### config.mk
export PLATFORM = asap7
export DESIGN_NAME = mips_multi
export DESIGN_NICKNAME = d
export VERILOG_FILES = /design/src/rtl/mips_multi.sv
export SDC_FILE = /design/constraint.sdc
export NUM_CORES = 2
export LEC_CHECK = 0
export CORE_MARGIN = 1
export CORE_UTILIZATION = 60
export CORNER = TC
export CTS_BUF_LIST = BUFx8_ASAP7_75t_R
export CTS_CLUSTER_SIZE = 14
export DETAILED_ROUTE_END_ITERATION = 8
export DONT_BUFFER_PORTS = 1
export GPL_ROUTABILITY_DRIVEN = 0
export GPL_TIMING_DRIVEN = 0
export PLACE_DENSITY = 0.89
export SYNTH_ARGS = -nofsm -noshare
export SYNTH_HDL_FRONTEND = slang
export SYNTH_SLANG_ARGS = --single-unit
### constraint.sdc
# times in ps, capacitances in fF
create_clock -name clk -period 1740 [get_ports clk]
set_clock_uncertainty 15 [all_clocks]
set_input_delay 87 -clock clk [delete_from_list [all_inputs] [get_ports clk]]
set_output_delay 87 -clock clk [all_outputs]
set_load 2 [all_outputs]
### src/rtl/mips_multi.sv
// Multi-cycle MIPS core: shared ALU, single request/ready memory port, 32x32 register file.
// Latency: beq/j 3 cycles, R-type/addi/sw/NOP 4, lw 5, plus one per memory wait cycle.
// Backpressure: FETCH/MEM hold request, address and data stable until mem_ready; no wait limit.
// Ports: clk, rst (sync, active-high); mem_req/mem_we/mem_addr/mem_wdata out, mem_rdata/mem_ready in;
//        pc (registered PC), retire (pulse in final state), halted (high in HALT).
module mips_multi #(
  parameter logic [31:0] RESET_PC = 32'h0000_0000
) (
  input  logic        clk,
  input  logic        rst,
  output logic        mem_req,
  output logic        mem_we,
  output logic [31:0] mem_addr,
  output logic [31:0] mem_wdata,
  input  logic [31:0] mem_rdata,
  input  logic        mem_ready,
  output logic [31:0] pc,
  output logic        retire,
  output logic        halted
);

  typedef enum logic [2:0] {FETCH, DECODE, EXEC, MEM, MWB, RWB, HALT} state_t;
  typedef enum logic [2:0] {ALU_ADD, ALU_SUB, ALU_AND, ALU_OR, ALU_SLT} alu_op_t;

  state_t      state_q, state_d;
  logic [31:0] pc_q, pc_d, ir_q, ir_d, mdr_q, mdr_d;
  logic [31:0] a_q, a_d, b_q, b_d, alu_out_q, alu_out_d;
  logic        boot_q, boot_d;
  logic [31:0] rf_q [32];
  logic        rf_we;
  logic [4:0]  rf_waddr;
  logic [31:0] rf_wdata;

  // Instruction fields
  logic [5:0]  opcode, funct;
  logic [4:0]  rs, rt, rd;
  logic [31:0] imm_sext;
  logic        is_r, is_nop, is_lw, is_sw, is_beq, is_j, is_addi, funct_ok, legal;

  assign opcode   = ir_q[31:26];
  assign rs       = ir_q[25:21];
  assign rt       = ir_q[20:16];
  assign rd       = ir_q[15:11];
  assign funct    = ir_q[5:0];
  assign imm_sext = {{16{ir_q[15]}}, ir_q[15:0]};
  assign is_r     = (opcode == 6'h00);
  assign is_nop   = (ir_q == 32'h0);
  assign is_lw    = (opcode == 6'h23);
  assign is_sw    = (opcode == 6'h2B);
  assign is_beq   = (opcode == 6'h04);
  assign is_j     = (opcode == 6'h02);
  assign is_addi  = (opcode == 6'h08);
  assign funct_ok = (funct == 6'h20) || (funct == 6'h22) || (funct == 6'h24) ||
                    (funct == 6'h25) || (funct == 6'h2A);
  // The all-zero word has funct 0, so it is admitted explicitly as the NOP.
  assign legal    = (is_r && (funct_ok || is_nop)) || is_lw || is_sw || is_beq || is_j || is_addi;

  // Single shared ALU; operands are steered by the current state.
  logic [31:0] alu_a, alu_b, alu_y;
  alu_op_t     alu_op;

  always_comb begin
    alu_a  = pc_q;
    alu_b  = 32'd4;
    alu_op = ALU_ADD;
    case (state_q)
      DECODE: alu_b = {imm_sext[29:0], 2'b00};   // branch target off PC+4
      EXEC: begin
        alu_a = a_q;
        if (is_r) begin
          alu_b = b_q;
          case (funct)
            6'h22:   alu_op = ALU_SUB;
            6'h24:   alu_op = ALU_AND;
            6'h25:   alu_op = ALU_OR;
            6'h2A:   alu_op = ALU_SLT;
            default: alu_op = ALU_ADD;
          endcase
        end else begin
          alu_b = imm_sext;
        end
      end
      default: ;
    endcase
  end

  always_comb begin
    alu_y = 32'h0;
    case (alu_op)
      ALU_ADD: alu_y = alu_a + alu_b;
      ALU_SUB: alu_y = alu_a - alu_b;
      ALU_AND: alu_y = alu_a & alu_b;
      ALU_OR:  alu_y = alu_a | alu_b;
      ALU_SLT: alu_y = {31'd0, $signed(alu_a) < $signed(alu_b)};
      default: alu_y = 32'h0;
    endcase
  end

  // Memory port. boot_q masks the request in the first cycle after reset so
  // the port is guaranteed idle then, even though the state is already FETCH.
  logic xfer;
  assign mem_req   = !rst && !boot_q && ((state_q == FETCH) || (state_q == MEM));
  assign mem_we    = mem_req && (state_q == MEM) && is_sw;
  assign mem_addr  = (state_q == MEM) ? alu_out_q : pc_q;
  assign mem_wdata = b_q;
  assign xfer      = mem_req && mem_ready;
  assign pc        = pc_q;
  assign halted    = !rst && (state_q == HALT);

  always_comb begin
    state_d   = state_q;
    pc_d      = pc_q;
    ir_d      = ir_q;
    mdr_d     = mdr_q;
    a_d       = a_q;
    b_d       = b_q;
    alu_out_d = alu_out_q;
    boot_d    = 1'b0;
    rf_we     = 1'b0;
    rf_waddr  = rt;
    rf_wdata  = alu_out_q;
    retire    = 1'b0;
    case (state_q)
      FETCH: if (xfer) begin
        ir_d    = mem_rdata;
        pc_d    = alu_y;
        state_d = DECODE;
      end
      DECODE: begin
        a_d       = rf_q[rs];
        b_d       = rf_q[rt];
        alu_out_d = alu_y;
        state_d   = legal ? EXEC : HALT;
      end
      EXEC: begin
        if (is_r || is_addi) begin
          alu_out_d = alu_y;
          state_d   = RWB;
        end else if (is_lw || is_sw) begin
          alu_out_d = alu_y;
          state_d   = MEM;
        end else if (is_beq) begin
          if (a_q == b_q) pc_d = alu_out_q;
          retire  = 1'b1;
          state_d = FETCH;
        end else if (is_j) begin
          pc_d    = {pc_q[31:28], ir_q[25:0], 2'b00};
          retire  = 1'b1;
          state_d = FETCH;
        end else begin
          state_d = HALT;
        end
      end
      MEM: if (xfer) begin
        if (is_sw) begin
          retire  = 1'b1;
          state_d = FETCH;
        end else begin
          mdr_d   = mem_rdata;
          state_d = MWB;
        end
      end
      MWB: begin
        rf_we    = 1'b1;
        rf_wdata = mdr_q;
        retire   = 1'b1;
        state_d  = FETCH;
      end
      RWB: begin
        rf_we    = !is_nop;
        rf_waddr = is_addi ? rt : rd;
        retire   = 1'b1;
        state_d  = FETCH;
      end
      HALT: state_d = HALT;
      default: state_d = HALT;
    endcase
    if (rst) retire = 1'b0;
  end

  always_ff @(posedge clk) begin
    if (rst) begin
      state_q   <= FETCH;
      pc_q      <= RESET_PC;
      ir_q      <= '0;
      mdr_q     <= '0;
      a_q       <= '0;
      b_q       <= '0;
      alu_out_q <= '0;
      boot_q    <= 1'b1;
      for (int i = 0; i < 32; i++) rf_q[i] <= '0;
    end else begin
      state_q   <= state_d;
      pc_q      <= pc_d;
      ir_q      <= ir_d;
      mdr_q     <= mdr_d;
      a_q       <= a_d;
      b_q       <= b_d;
      alu_out_q <= alu_out_d;
      boot_q    <= boot_d;
      // $0 is never written, so it keeps reading as zero.
      if (rf_we && (rf_waddr != 5'd0)) rf_q[rf_waddr] <= rf_wdata;
    end
  end

endmodule

==> results.yml <==
power:
  peakVddDrop_mv: 0.830
  p_leak_nw: 1200
  powerDensity_mw_per_mm2: 1700
timing:
  slew_headroom: 0.457
  tightest_slew_ps: 174
  finalSetupViolations: 0
  tns_ps: 0
  drv_slew: 0
  rsz0062_at_grt: "false"
  period_share: 0.567
  max_freq_mhz: 1010
  finalHoldViolCount: 0
  period_needed_ps: 986
run_status:
  status: "finished clean"
finish:
  drive_above_1_share: 0.322
  finalNonFillerCells: 9927
  nNetsFinal: 9467
  syn2layout_area_growth_pct: 4.94
  num_antenna_cells: 0
route:
  drc_errors: 0
  wire_per_inst_um: 4.24
  drtAntennaViolNets: 0
  wl_um: 42100
  routed_via_density: 10.2
  firstDrtPassIters: 8
  via_count: 101000
  drt_iter0_drc: 3514
grt:
  track_usage: 0.238
  grt_pass1_wl_um: 56400
  grt_max_degree: 17
  grt_pass1_vias: 84400
  grt_overflow: 0
logic_synthesis:
  yosysWarnings: 1
  seq_area_frac_synth: 0.315
  async_flop_share: 0
  yosysUniqueCellTypes: 49
  synth_area_mm2: 0.00110
  syn_nets: 9226
  synth-seq-cells: 1188
  synth_flop_cell: "DFFHQNx1"
  syn_area_per_cell_um2: 0.120
  synthCells: 9187
cts:
  htree_levels: 4
  cts_tree: "built"
  clk_pin_slew_ps: 17
  clk_latency_ps: 119
  ctsResizeCount: 0
  clock_path_buffers: 3
  cts_buffers: 141
  cts.sinks: 1188
  root_buffer: "BUFx8"
critical_path:
  required_ps: 1822
  rrSetupSlack_ps: 754
  critPathMaxFanout: 10
  timing.setup.critical_path_class: "reg2reg"
  arrival_ps: 1067
  worstSetupEndpointType: "flop"
  critPathLaunchType: "flop"
die:
  start_util: 0.603
  rows: 158
  die-height_um: 44.8
  core-area_mm2: 0.00182
  ioPinCount: 135
  die_area_mm2: 0.00201
  die_w_um: 44.8
placement:
  hpwl_um: 33100
  dp.cells: 9583
  port_buffers: 0
hold_path:
  hold_class: "in2reg"
flow_run:
  maxCapViolations: 0
[cells in the mapped netlist (5+ instances only)]
| master | instances | area share |
|---|---|---|
| OA221x2 | 10 | 0.0021 |
| OAI22x1 | 32 | 0.0042 |
| OR2x2 | 145 | 0.012 |
| XNOR2x2 | 31 | 0.0045 |
| MAJx2 | 63 | 0.0075 |
| AOI211x1 | 45 | 0.0072 |
| AND3x1 | 157 | 0.012 |
| NOR2x1 | 133 | 0.011 |
| OA21x2 | 242 | 0.022 |
| NAND3x1 | 14 | 0.0020 |
| OR3x1 | 1225 | 0.097 |
| OR5x1 | 7 | 0.00074 |
| AND4x1 | 20 | 0.0019 |
| OAI21x1 | 1111 | 0.12 |
| XOR2x2 | 34 | 0.0050 |
| OA22x2 | 10 | 0.0013 |
| BUFx3 | 15 | 0.0012 |
| INVx1 | 645 | 0.026 |
| OA222x2 | 5 | 0.00079 |
| AND2x2 | 263 | 0.021 |
| AOI21x1 | 119 | 0.013 |
| BUFx2 | 1006 | 0.067 |
| OR4x1 | 90 | 0.0083 |
| OA31x2 | 8 | 0.0016 |
| NAND2x1 | 852 | 0.068 |
| OA211x2 | 909 | 0.096 |
| AOI22x1 | 6 | 0.00079 |
| AO221x1 | 62 | 0.0082 |
| AO32x1 | 52 | 0.0055 |
| AO21x1 | 611 | 0.049 |
| AO22x1 | 26 | 0.0031 |
| AOI221x1 | 22 | 0.0041 |
| DFFHQNx1 | 1188 | 0.31 |
[what timing repair did]
item	in CTS	in global routing
setup buffers	0	0
hold buffers	98	0
endpoints found under the hold margin	65	0
[cells by family after synthesis]
logic type | after synthesis | share of synthesized area
buf+inv | 1672 | 0.0943
flops | 1188 | 0.315
simple gates | 2916 | 0.235
fa+ha+maj | 67 | 0.00825
xor+xnor | 66 | 0.00963
compound gates | 3278 | 0.338
[final cells by class]
type / count / area [um2]
inverter: 645 / 28.2
fill: 8706 / 669
sequential: 1188 / 346
tap: 396 / 11.5
clock inverter: 59 / 3.00
timing repair buffer: 98 / 7.14
clock buffer: 187 / 32.7
multi-input combinational: 6327 / 650
buffer: 1027 / 75.6
[layer usage]
metal | GRT usage | up-vias | routed length, um
M6 | 0.0314 | 71 | 1000
M2 | 0.435 | 51200 | 9510
M4 | 0.173 | 3000 | 9930
M5 | 0.130 | 650 | 3930
M7 | 0.0143 | - | 304
M3 | 0.425 | 13400 | 17400
M1 | - | 32800 | -
[worst max-delay path, stage by stage (launching register included)]
cell and delay (ps):
DFFHQNx1 50, BUFx2 32, AND2x4 32, AND2x2 35
BUFx3 38, BUFx2 48, BUFx3 42, BUFx2 43
BUFx2 45, BUFx2 50, AND4x1 47, FAx1 20
INVx1 21, FAx1 25, INVx1 19, OA222x2 39
OR4x1 27, AO211x2 31, AND3x1 37, OA21x2 40
OA21x2 28, OA21x2 21, OA21x2 25, FAx1 40
AO32x1 32, NAND2x1 11, OA211x2 38, AOI211x1 15
[final timing paths]
| path | start | to | depth (start not counted) |
|---|---|---|---|
| setup / recovery | state_q[0]$_SDFFE_PP0P_ | alu_out_q[31]$_SDFFE_PP0P_ | 27 |
| hold / removal | mem_ready | state_q[0]$_SDFFE_PP0P_ | 3 |
| setup reg to reg | state_q[0]$_SDFFE_PP0P_ | alu_out_q[31]$_SDFFE_PP0P_ | 27 |
| hold reg to reg | rf_q[29][15]$_SDFFCE_PN0P_ | rf_q[29][15]$_SDFFCE_PN0P_ | 2 |
[placed cells by master, fill, tap and decap left out, types with 22 or more instances in the layout]
cell,count
NOR2x1,133
OR2x2,145
INVx1,684
DFFHQNx1,1188
XOR2x2,34
AOI221x1,22
OAI21x1,1111
OR4x1,90
NAND2x1,852
AOI21x1,119
AO22x1,26
BUFx8,187
AND2x2,263
BUFx2,1104
OA21x2,242
AND3x1,157
AO32x1,52
AO21x1,611
OA211x2,909
OAI22x1,32
AO221x1,62
MAJx2,63
XNOR2x2,31
OR3x1,1225
AOI211x1,45
[through the flow]
step	total power [mW]	instance area [um2]	hold WS, ps	setup WS [ps]	util
finish	1.96	1160	10.6	754	0.633
global route	1.97	1160	4.27	750	0.633
CTS	1.92	1160	1.24	787	0.633
detailed placement	1.28	1110	47.5	791	0.610
global placement	1.28	1110	47.4	804	0.610
floorplan	1.19	1100	44.9	902	-
[power breakdown]
group / switching (mW) / internal [mW]
logic: 0.285 / 0.162
clock network: 0.309 / 0.369
registers: 0.0112 / 0.822
[sequential cells by signal (all words and copies together) (netlist names)]
name       count
a_q           32
alu_out_q     32
boot_q         1
ir_q          32
mdr_q         32
mem_wdata     32
pc            32
rf_q         992
state_q        3
No activity file was read; power rests on OpenSTA's default activity.
